**src/rtl/tc_irq_ctrl.sv**
```systemverilog
// tc_irq_ctrl: bus decode for two timer/counters, plus an edge-latched,
// maskable interrupt controller with a single outstanding
// request / ack / end-of-interrupt handshake toward the CPU.
module tc_irq_ctrl #(
  parameter logic [31:0] TC0_BASE = 32'h0000_7F00,
  parameter logic [31:0] TC1_BASE = 32'h0000_7F10,
  parameter logic [31:0] IC_BASE  = 32'h0000_7F20
) (
  input  logic        clk,
  input  logic        reset,
  input  logic [31:0] cpu_addr,
  input  logic        cpu_we,
  input  logic [31:0] cpu_wdata,
  output logic [31:0] cpu_rdata,
  output logic [29:0] tc_addr,
  output logic [31:0] tc_wdata,
  output logic        tc0_we,
  output logic        tc1_we,
  input  logic [31:0] tc0_rdata,
  input  logic [31:0] tc1_rdata,
  input  logic        tc0_irq,
  input  logic        tc1_irq,
  input  logic        ext_irq,
  output logic [5:0]  hwint,
  output logic        irq_req,
  output logic [1:0]  irq_id,
  input  logic        irq_ack
);

  typedef enum logic [1:0] {S_IDLE, S_REQ, S_SERV} state_e;

  // A window is three words; offset 3 inside the 16-byte slot is a hole.
  function automatic logic win_hit(input logic [31:0] a, input logic [31:0] base);
    return (a[31:4] == base[31:4]) && (a[3:2] != 2'd3);
  endfunction

  state_e      state_q, state_d;
  logic [2:0]  mask_q, mask_d;
  logic [2:0]  pend_q, pend_d;
  logic [2:0]  prev_q;
  logic [1:0]  cur_id_q, cur_id_d;

  logic        hit_tc0, hit_tc1, hit_ic;
  logic        mask_wr, pend_wr, eoi_wr;
  logic [2:0]  src, rise, active, cur_oh, ack_clr;
  logic        unused_addr_lsb;

  assign unused_addr_lsb = ^cpu_addr[1:0];

  assign hit_tc0 = win_hit(cpu_addr, TC0_BASE);
  assign hit_tc1 = win_hit(cpu_addr, TC1_BASE);
  assign hit_ic  = win_hit(cpu_addr, IC_BASE);

  assign tc_addr  = cpu_addr[31:2];
  assign tc_wdata = cpu_wdata;
  assign tc0_we   = cpu_we & hit_tc0;
  assign tc1_we   = cpu_we & hit_tc1;

  assign mask_wr = cpu_we & hit_ic & (cpu_addr[3:2] == 2'd0);
  assign pend_wr = cpu_we & hit_ic & (cpu_addr[3:2] == 2'd1);
  assign eoi_wr  = cpu_we & hit_ic & (cpu_addr[3:2] == 2'd2);

  assign src    = {ext_irq, tc1_irq, tc0_irq};
  assign rise   = src & ~prev_q;
  assign active = pend_q & mask_q;
  assign cur_oh = 3'b001 << cur_id_q;

  // hwint is a pure AND of two registers: no combinational path from inputs.
  assign hwint   = {3'b000, active};
  assign irq_req = (state_q == S_REQ);
  assign irq_id  = cur_id_q;

  // Load data mux: timers pass through, own registers, else zero.
  always_comb begin
    cpu_rdata = 32'h0;
    if (hit_tc0)      cpu_rdata = tc0_rdata;
    else if (hit_tc1) cpu_rdata = tc1_rdata;
    else if (hit_ic) begin
      case (cpu_addr[3:2])
        2'd0:    cpu_rdata = {29'h0, mask_q};
        2'd1:    cpu_rdata = {29'h0, pend_q};
        2'd2:    cpu_rdata = {(state_q == S_SERV), 29'h0, cur_id_q};
        default: cpu_rdata = 32'h0;
      endcase
    end
  end

  // Handshake FSM: pick the lowest active source, hold it until ack or withdraw.
  always_comb begin
    state_d  = state_q;
    cur_id_d = cur_id_q;
    ack_clr  = 3'b000;
    case (state_q)
      S_IDLE: begin
        if (|active) begin
          state_d = S_REQ;
          if (active[0])      cur_id_d = 2'd0;
          else if (active[1]) cur_id_d = 2'd1;
          else                cur_id_d = 2'd2;
        end
      end
      S_REQ: begin
        // A source that lost its mask or pending bit is withdrawn, even if
        // an ack lands in the same cycle.
        if (~|(cur_oh & active)) begin
          state_d = S_IDLE;
        end else if (irq_ack) begin
          state_d = S_SERV;
          ack_clr = cur_oh;
        end
      end
      S_SERV: begin
        if (eoi_wr) state_d = S_IDLE;
      end
      default: state_d = S_IDLE;
    endcase
  end

  // Pending update order: W1C clear, then edge set (wins), then ack clear (wins over all).
  always_comb begin
    pend_d = pend_q;
    if (pend_wr) pend_d = pend_d & ~cpu_wdata[2:0];
    pend_d = pend_d | rise;
    pend_d = pend_d & ~ack_clr;
  end

  // Mask register write.
  always_comb begin
    mask_d = mask_q;
    if (mask_wr) mask_d = cpu_wdata[2:0];
  end

  // State registers; reset abandons any handshake in flight.
  always_ff @(posedge clk or posedge reset) begin
    if (reset) begin
      state_q  <= S_IDLE;
      mask_q   <= 3'b000;
      pend_q   <= 3'b000;
      prev_q   <= 3'b000;
      cur_id_q <= 2'd0;
    end else begin
      state_q  <= state_d;
      mask_q   <= mask_d;
      pend_q   <= pend_d;
      prev_q   <= src;
      cur_id_q <= cur_id_d;
    end
  end

endmodule

```
**config.mk**
```make
export PLATFORM = asap7
export DESIGN_NAME = tc_irq_ctrl
export DESIGN_NICKNAME = d
export VERILOG_FILES = /design/src/rtl/tc_irq_ctrl.sv
export SDC_FILE = /design/constraint.sdc
export NUM_CORES = 1
export LEC_CHECK = 0
export ABC_AREA = 1
export BUFFER_PORTS_ARGS = -buffer_cell BUFx2_ASAP7_75t_R
export CORE_MARGIN = 1
export CORE_UTILIZATION = 40
export CORNER = BC
export CTS_CLUSTER_DIAMETER = 30
export DETAILED_ROUTE_END_ITERATION = 7
export PLACE_DENSITY = 0.82
export SYNTH_ARGS = -nofsm -noshare
export SYNTH_HDL_FRONTEND = slang
export SYNTH_SLANG_ARGS = --single-unit
```
**constraint.sdc**
```tcl
# times in ps, capacitances in fF
create_clock -name clk -period 250 [get_ports clk]
set_clock_uncertainty 20 [all_clocks]
set_input_delay 37.5 -clock clk [delete_from_list [all_inputs] [get_ports clk]]
set_output_delay 37.5 -clock clk [all_outputs]
set_load 10 [all_outputs]
```
* Word-level counts from Yosys, hierarchy flattened
Cells that the tools add are included.
** Storage, ports and cells
- Output and inout bits :: 105
- RAM bits :: 0
- Bits in latches :: 0
- Register bits after elaboration :: 13
- Memory bits (read-only) :: 0
- Bits of input ports :: 135
- Memories :: 0
- Logic and storage cells :: 56
** Operators by class
- Eq/ne operators :: 11
- Order comparisons :: 0
- Mux-type cells :: 15
- Div/mod/pow operators :: 0
- Multipliers :: 0
- Reductions and logical operators :: 9
- Add/sub/neg operators :: 0
- Shift-type cells :: 1
- Bitwise logic cells :: 15
** Operator list (count)
- $mux 32 :: 3
- $pmux 32 s3 :: 1
- $eq 28x11->1 const B :: 3
- $and 3x3->3 :: 5
- $mux 2 :: 6
- $mux 3 :: 4
- $not 3->3 :: 3
- $and 1x1->1 :: 6
- $ne 2x2->1 const B :: 3
- $pmux 2 s3 :: 1
- $reduce_or 3->1 :: 2
- $eq 2x1->1 const B :: 2
- $eq 2x2->1 const B :: 2
- $logic_not 2->1 :: 2
- $logic_and 1x1->1 :: 3
- $ne 3x3->1 const B :: 1
- $or 3x3->3 :: 1
- $reduce_and 3->1 :: 1
- $shl 1x2->3 const A :: 1
- $reduce_and 2->1 :: 1

* Depth between registers and ports, before layout
Gate-level depths: netlist of run 1.
- Depth in word-level cells :: 7
- Depth in mapped cells :: 11
- Mapped depth without buffers :: 9

* Worst setup path after synthesis of run 1
Ideal clock, no wire load.
- Kind :: in2out
- From :: input port cpu_addr[3]
- To :: output port cpu_rdata[21]
- Data required time :: 192.5 ps
- Data arrival time :: 183.9 ps
- Buffers on the path :: 2
- Cell stages on the path :: 9
- Slack :: 8.6 ps
- Cell sequence :: BUFx3 NAND2x2 NAND2x2 NOR2x2 NAND3x2 NOR2x2 BUFx12f NAND2x1 OAI21x1
** Between the ends
- Longest elaborated chain between the ends :: 5
** RTL lines
- start, declared :: line 11 : input logic [31:0] cpu_addr,
- $ne 2x2->1 * :: line 34 : return (a[31:4] == base[31:4]) && (a[3:2] != 2'd3);
- $logic_and 1x1->1 :: line 34
- $mux 32 :: line 78 : else if (hit_ic) begin
- $mux 32 :: line 77 : else if (hit_tc1) cpu_rdata = tc1_rdata;
- $mux 32 * :: line 76 : if (hit_tc0) cpu_rdata = tc0_rdata;
- end, declared :: line 14 : output logic [31:0] cpu_rdata,
Every way passes the cells marked *; elsewhere a longest branch is shown, timed or not.

* Worst setup path after layout of run 1
- From :: input port cpu_addr[15]
- To :: output port cpu_rdata[3]
** Between the ends
- Longest elaborated chain between the ends :: 5
** RTL lines (line)
- $eq 28x11->1 :: 34
- $logic_and 1x1->1 :: 34
- $mux 32 :: 78
- $mux 32 :: 77
- $mux 32 * :: 76
Marks and branches as above.

==> results of run 1 <==
cell usage after synthesis:
cell,instances
AND2x2,7
AND3x1,3
AO21x1,2
AOI21x1,8
AOI22x1,3
BUFx12f,4
BUFx2,65
BUFx3,2
BUFx6f,1
DFFASRHQNx1,13
INVx1,53
INVx2,1
INVx4,2
NAND2x1,29
NAND2x2,25
NAND3x1,12
NAND3x2,1
NOR2x1,23
NOR2x2,4
NOR3x1,5
NOR3x2,1
OA21x2,2
OAI21x1,40
OAI22x1,3
OR4x1,1
TIEHIx1,1
TIELOx1,1
power by group:
part / internal, mW / switching [mW]
clock network: 0.0213 / 0.0257
registers: 0.0539 / 0.000767
logic: 0.0549 / 0.0914
sequential cells by signal, summed over array words and instances (netlist names):
name	flops
state_q	2
prev_q	3
pend_q	3
mask_q	3
irq_id	2
cells by family after synthesis:
| group | Yosys count | share of synthesized area |
|---|---|---|
| buffers and inverters | 128 | 0.258 |
| AND/OR/NAND/NOR | 111 | 0.389 |
| AO/OA/AOI/OAI | 58 | 0.204 |
| flip-flops | 13 | 0.147 |
| other | 2 | 0.00260 |
metal layers:
layer,wire [um],GRT usage,share of wire,vias to the layer above
M1,-,-,-,1185
M2,270,0.173,0.29,1449
M3,410,0.175,0.44,235
M4,158,0.0406,0.17,111
M5,77,0.0341,0.082,24
M6,17,0.0172,0.018,2
M7,0,0,0,-
layout make-up:
| class | instances | share of cell area |
|---|---|---|
| clock buffers | 4 | 0.00591 |
| inverters | 56 | 0.0520 |
| multi-input cells | 169 | 0.410 |
| flip-flops and latches | 13 | 0.0999 |
| well taps | 66 | 0.0390 |
| tie cells | 16 | 0.0142 |
| repair buffers | 209 | 0.379 |
critical path, delay by kind of cell:
kind	cells	cell delay (ps)
AOI/OAI and AO/OA	1	10
buffers and inverters	6	73
and+or+nand+nor	6	71
metrics by stage:
step	area [sq um]	hold WS, ps	power (mW)	cells
finish	49.3	0.890	0.248	533
global route	49.3	0.0919	0.256	533
CTS	48.9	0.385	0.248	531
detailed placement	45.1	19.7	0.196	518
global placement	45.1	19.9	0.194	518
floorplan	34.2	7.53	0.185	326
worst min path at each step:
stage	cells past startpoint	startpoint	end
final	2	reset	prev_q[0]$_DFF_PP0_
after CTS	3	cpu_wdata[2]	mask_q[2]$_DFFE_PP0P_
after detailed placement	1	tc0_irq	prev_q[0]$_DFF_PP0_
after global placement	1	tc0_irq	prev_q[0]$_DFF_PP0_
after global routing	3	cpu_wdata[2]	mask_q[2]$_DFFE_PP0P_
after floorplan	0	tc0_irq	prev_q[0]$_DFF_PP0_
repair_timing:
| action | CTS | global route |
|---|---|---|
| resized for setup | 114 | 8 |
| hold endpoints to repair | 7 | 2 |
| cloned | 2 | 0 |
| pin swaps | 22 | 16 |
| setup endpoints to repair | 33 | 34 |
| hold buffers | 7 | 2 |
==> out/qor.yml, run 1 <==
layout_common_cells: "145 x BUFx2, 53 x INVx1, 40 x OAI21x1"
cts_buffers: 3
grt_pass1_vias: 3115
grt_overflow: 0
final_common_cell: "BUFx2"
rr_worst_depth: 6
finalCritPeriodShare: 1.02
grt_start_max_net_pins: 14
setup_viol_count_final: 29
critical-path-max-stage-delay_ps: 19
place.gp.congestion: 0.531
dieArea_sq_um: 125
cp_max_fo: 6
critPathSlowestCell: "BUFx6f"
yosys_warnings: 1
drt_iter0_drc: 29
die_y_um: 11.2
slew_viol_final: 0
start_util: 0.413
r2r-end: "state_q[1]$_DFFE_PP0P_"
cts_root_buffer: "BUFx2"
vdd_drop_max_mv: 1.46
ios: 240
tns_ps: -57.3
n_antenna_cell: 0
synth_cell_types: 27
hold_viol: 0
hpwlAfterDp_um: 803
period_needed_ps: 254
final_util: 0.606
startpoint_type: "primary input"
violations: "negative setup slack"
worst_slack_ps: -3.91
synth_top_area_share: 0.147
core_sq_um: 81.3
clkSinkCount: 13
power-per-cell-area_mw_per_mm2: 5030
p_leak_nw: 34.8
regArea_sq_um: 4.93
via_per_inst: 5.64
cts_tree: "built"
ff2ff_setup_slack_ps: 42
yosys-top-cells-area: "DFFASRHQNx1 15%, BUFx2 14%, OAI21x1 14%"
endpoint: "cpu_rdata[3]"
slew_headroom: 0.752
critPathLaunch: "cpu_addr[15]"
dp_slack_ps: -12.0
outcome: "complete, but fails checks"
cp.required_ps: 193
die_x_um: 11.2
vias: 3006
h-tree-depth: 1
grt_usage: 0.0886
clock.fmax_mhz: 3940
syn_area_per_cell_sq_um: 0.108
num_rows: 33
fillers: 388
max_cap_viol_count: 0
hp-class: "in -> async"
synth_top_cell_by_area: "DFFASRHQNx1"
multiInputGateArea_sq_um: 20.2
worstSetupEndpointType: "primary output"
firstDrtPassIters: 2
syn_area_sq_um: 33.6
ant_nets: 0
cts_max_path_buffers: 2
ys_ff_latch: 13
wl_per_cell_um: 1.75
path_class: "in -> out"
clk_pin_slew_ps: 17
grt_pass1_wl_um: 1440
timing.critical_path.arrival_ps: 196
drc: 0
areaGrowthSynthToFinish_pct: 46.8
cts_setup_buffers: 0
layout.nets: 603
ys_seq_area_frac: 0.147
syn_inst: 312
path_cells: "BUFx12f > INVx3 > NAND2x1 > NOR2x1 > NAND2x2 > NOR2x2 > NAND3x2 > BUFx3 > INVx4 > NAND2x2 > BUFx6f > OAI21x1 > BUFx6f"
max_slew.worst_pin.slew_ps: 79.2
port_buffers: 176
final_layout_size_suffix_gt1_frac: 0.557
timing.rr.start: "irq_id[1]$_DFFE_PP0P_"
wl_um: 934
rsz0062_at_grt: "yes"
clock_latency_ps: 31
No activity file was read; power rests on OpenSTA's default activity.
==> run 2: changes to the inputs <==
- CORE_ASPECT_RATIO: default -> 2
==> run 2 against run 1 <==
  * Largest power group unchanged
  * Sequential share of layout area fell by 0.19 points
  * Total power rose by 5.4%
  * The run still ends with negative setup slack unresolved
  * Sequential cell count did not move
==> out/qor.yml, run 2 (synthesis gave the netlist of run 1 again) <==
outcome: "complete, but fails checks"
violations: "negative setup slack"
final_layout_size_suffix_gt1_frac: 0.562
critPathSlowestCell: "BUFx6f"
critical-path-max-stage-delay_ps: 19
finalCritPeriodShare: 1.02
cts_max_path_buffers: 2
layout_common_cells: "145 x BUFx2, 53 x INVx1, 40 x OAI21x1"
core_sq_um: 81.5
crit_buf_inv: 6
path_class: "in -> out"
worst_slack_ps: -5.80
hp-class: "in -> reg"
grt_usage: 0.0918
hold_viol: 0
dp.cells: 546
num_rows: 47
reg.largest.list: "mask_q (3), pend_q (3), prev_q (3)"
ant_nets: 0
cp_max_fo: 7
slew_viol_final: 0
clk_pin_slew_ps: 13
setup_viol_count_final: 32
tns_ps: -116
cts_root_buffer: "BUFx4"
final_common_cell: "BUFx2"
drc: 0
final_util: 0.617
start_util: 0.412
startpoint_type: "primary input"
cts_buffers: 3
via_per_inst: 5.34
vdd_drop_max_mv: 1.12
clock.fmax_mhz: 3910
wl_per_cell_um: 1.71
vias: 3013
slew_headroom: 0.748
worstSetupEndpointType: "primary output"
die_y_um: 15.0
layout.nets: 606
firstDrtPassIters: 4
ios: 240
max_slew.worst_pin.slew_ps: 80.5
dpl_cell_area_sq_um: 45.8
place.gp.congestion: 0.553
dieArea_sq_um: 127
wl_um: 967
die_x_um: 8.48
cp.required_ps: 193
fin_area_sq_um: 50.3
grt_pass1_wl_um: 1490
path_cells: "BUFx12f > INVx3 > NAND2x1 > NOR2x1 > NAND2x2 > NOR2x2 > NAND3x2 > BUFx3 > INVx4 > NAND2x2 > BUFx6f > OAI21x1 > BUFx6f"
timing.critical_path.arrival_ps: 198
crit_family: "buffers and inverters"
grt_start_max_net_pins: 16
p_leak_nw: 34.5
power-per-cell-area_mw_per_mm2: 5200
rsz0062_at_grt: "yes"
clock_latency_ps: 36
areaGrowthSynthToFinish_pct: 49.7
grt_overflow: 0
port_buffers: 176
period_needed_ps: 256
max_cap_viol_count: 0
fin_cells: 564
grt_pass1_vias: 3252
n_antenna_cell: 0
hpwlAfterDp_um: 862
drt_iter0_drc: 8
clkSinkCount: 13
h-tree-depth: 1
cts_tree: "built"
-- run 2: power by group --
| group | switching, mW | total (mW) | internal (mW) |
|---|---|---|---|
| registers | 0.000758 | 0.0550 | 0.0542 |
| clock network | 0.0244 | 0.0581 | 0.0337 |
| logic | 0.0924 | 0.148 | 0.0558 |
| total | 0.118 | 0.261 | 0.144 |
-- run 2: what timing repair did --
action	CTS	global route
hold endpoints to repair	23	0
hold buffers	11	0
setup endpoints to repair	33	34
resized for setup	100	13
gates cloned	1	0
pin swaps	8	8
setup buffers	1	1
-- run 2: layout make-up --
type                    instances  area, sq um
clock buffers                   4        0.379
fillers                       454         31.3
inverters                      56         2.57
multi-input cells             169         20.3
flip-flops and latches         13         4.93
well taps                      94         2.74
tie cells                      16        0.700
repair buffers                212         18.7
-- run 2: metrics by stage --
step	power (mW)	worst slack (ps)	hold WS (ps)
after floorplan	0.185	8.55	7.53
after global placement	0.195	-16.0	19.8
after detailed placement	0.197	-16.7	19.9
after CTS	0.262	-6.03	1.45
after global routing	0.269	-12.5	2.51
final	0.261	-5.80	2.23
-- run 2: worst paths after layout --
path	from	endpoint	slack, ps	cells after the start
worst max-delay path	cpu_addr[15]	cpu_rdata[24]	-6	13
worst min-delay path	irq_ack	state_q[0]$_DFFE_PP0P_	2	3
worst max register to register	irq_id[1]$_DFFE_PP0P_	state_q[1]$_DFFE_PP0P_	44	6
worst min register to register	prev_q[2]$_DFF_PP0_	pend_q[2]$_DFF_PP0_	26	2
max in group asynchronous	reset	mask_q[2]$_DFFE_PP0P_	186	3
min in group asynchronous	reset	state_q[0]$_DFFE_PP0P_	9	3
-- run 2: routing by layer --
metal,global-route usage,share of wire,wire (um),vias up
M4,0.0254,0.094,91,159
M6,0.00762,0.0072,7,4
M5,0.0580,0.13,121,14
M1,-,-,-,1190
M2,0.140,0.25,237,1413
M7,0,0,0,-
M3,0.213,0.53,509,233
-- run 2: tightest hold or removal path, delay by kind of cell --
kind	cells	cell delay, ps
buffers and inverters	2	25
AO/OA/AOI/OAI	1	7
==> run 3: changes to the inputs <==
- BUFFER_PORTS_ARGS: -buffer_cell BUFx2_ASAP7_75t_R -> -buffer_cell BUFx3_ASAP7_75t_R
==> run 3 against run 2 <==
  * The run still ends with negative setup slack unresolved
  * Cell area increased by 5.2%
  * Via count grew 0.70%
  * Register-to-register slack barely moved
  * Sequential power about the same
  * First-iteration DRC count up 110%
  * Critical path depth unchanged
  * Clock-buffer cell count unchanged
  * Final cell count increased by 0.35%
  * Global-route usage increased by 0.067 points
  * Fmax up 0.82%
  * Routed wire length grew 0.62%
  * Sequential cell count stayed put
  * Largest cell class is now buffers
  * Largest power group unchanged
==> out/qor.yml, run 3 (synthesis gave the netlist of run 1 again) <==
max_slew.worst_pin.slew_ps: 78.3
h-tree-depth: 1
layout.nets: 608
p_int_uw: 160
cp.required_ps: 193
worst_slack_ps: -3.73
cts_buffers: 3
p_leak_nw: 38.8
grt_pass1_vias: 3233
top_usage_layer: "M3"
final_util: 0.649
vdd_drop_max_mv: 1.54
cp_max_fo: 7
critPathLaunch: "cpu_addr[15]"
clkSinkCount: 13
rsz0062_at_grt: "yes"
drc: 0
via_per_inst: 5.36
clock_latency_ps: 36
timing.rr.start: "irq_id[1]$_DFFE_PP0P_"
violations: "negative setup slack"
die_y_um: 15.0
p_clk_frac: 0.211
port_buffers: 176
use_m4: 0.0288
cts_tree: "built"
core_sq_um: 81.5
r2r-end: "state_q[1]$_DFFE_PP0P_"
slew_headroom: 0.755
hp-class: "in -> reg"
areaGrowthSynthToFinish_pct: 57.6
timing.critical_path.arrival_ps: 196
wl_um: 973
hold_viol: 0
cts_max_path_buffers: 2
drt_iter0_drc: 17
startpoint_type: "primary input"
ff2ff_setup_slack_ps: 45
clock.fmax_mhz: 3940
p_sw_uw: 119
die_x_um: 8.48
endpoint: "cpu_rdata[24]"
wl_per_cell_um: 1.72
grt_pass1_wl_um: 1500
hpwlAfterDp_um: 870
dieArea_sq_um: 127
switching_share: 0.427
cts_root_buffer: "BUFx4"
power_frac_seq: 0.197
grt_overflow: 0
period_needed_ps: 254
fin_area_sq_um: 52.9
globalRoutem2Util: 0.141
comb_power_share: 0.591
grt_start_max_net_pins: 14
n_antenna_cell: 0
use_m3: 0.209
slew_viol_final: 0
start_util: 0.412
dpl_cell_area_sq_um: 48.7
place.gp.congestion: 0.541
power-per-cell-area_mw_per_mm2: 5270
ios: 240
ant_nets: 0
fin_cells: 566
max_cap_viol_count: 0
rr_worst_depth: 6
dp.cells: 548
path_class: "in -> out"
layout_common_cells: "160 x BUFx3, 52 x INVx1, 40 x OAI21x1"
setup_viol_count_final: 28
tns_ps: -52.2
reg.largest.list: "mask_q (3), pend_q (3), prev_q (3)"
firstDrtPassIters: 2
fillers: 427
vias: 3034
num_rows: 47
worstSetupEndpointType: "primary output"
finalCritPeriodShare: 1.01
final_layout_size_suffix_gt1_frac: 0.574
grt_usage: 0.0925
final_common_cell: "BUFx3"
outcome: "complete, but fails checks"
clk_pin_slew_ps: 12
run 3: cell count changes in the layout (fill, tap and decap cells not counted), sizes merged:
cell,delta
BUF,+2
run 3: worst min-delay path by stage:
stage                             end    start  cells after the start
6_report       state_q[0]$_DFFE_PP0P_  irq_ack                      3
5_1_grt        state_q[0]$_DFFE_PP0P_  irq_ack                      3
4_1_cts        state_q[0]$_DFFE_PP0P_  irq_ack                      3
3_5_place_dp      prev_q[0]$_DFF_PP0_  tc0_irq                      1
3_3_place_gp      prev_q[2]$_DFF_PP0_  ext_irq                      1
2_1_floorplan     prev_q[0]$_DFF_PP0_  tc0_irq                      0
run 3: power groups by stage:
stage | registers, mW | logic [mW] | clock network [mW]
after global routing | 0.0550 | 0.169 | 0.0611
after global placement | 0.0562 | 0.157 | 0
final | 0.0550 | 0.165 | 0.0589
after floorplan | 0.0561 | 0.128 | 0
after CTS | 0.0550 | 0.164 | 0.0592
after detailed placement | 0.0562 | 0.158 | 0
run 3: repair_timing:
action / CTS / global route
hold endpoints to repair: 23 / 0
setup buffers: 2 / 0
hold buffers: 11 / 0
resized for setup: 65 / 17
pin swaps: 13 / 14
cloned: 1 / 0
endpoints found under the setup margin: 33 / 34
run 3: cell type report:
class / instances / area [sq um] / share of cell area
repair buffers: 214 / 21.1 / 0.398
multi-input cells: 169 / 20.5 / 0.388
flip-flops and latches: 13 / 4.93 / 0.0931
clock buffers: 4 / 0.379 / 0.00716
tie cells: 16 / 0.700 / 0.0132
well taps: 94 / 2.74 / 0.0518
inverters: 56 / 2.60 / 0.0490
run 3: per-stage QoR:
step	setup slack, ps	hold slack, ps	power, mW
after CTS	-4.87	0.288	0.279
after detailed placement	-9.90	18.6	0.215
after floorplan	8.55	7.53	0.185
after global routing	-11.2	0.600	0.286
final	-3.73	0.990	0.279
after global placement	-9.81	18.6	0.213
run 3: routing by layer:
layer | wire (um) | share of wire | vias to the layer above
M7 | 0 | 0 | -
M6 | 7 | 0.0072 | 4
M5 | 121 | 0.12 | 12
M4 | 96 | 0.099 | 168
M3 | 512 | 0.53 | 225
M2 | 234 | 0.24 | 1431
M1 | - | - | 1194
run 3: worst max-delay path, stage by stage:
cell     delay, ps
BUFx12f         10
INVx3            4
NAND2x1          7
NOR2x1          11
NAND2x2         13
NOR2x2          12
NAND3x2         14
BUFx6f          15
INVx4            5
NAND2x2         14
BUFx6f          19
OAI21x1         11
BUFx6f          18
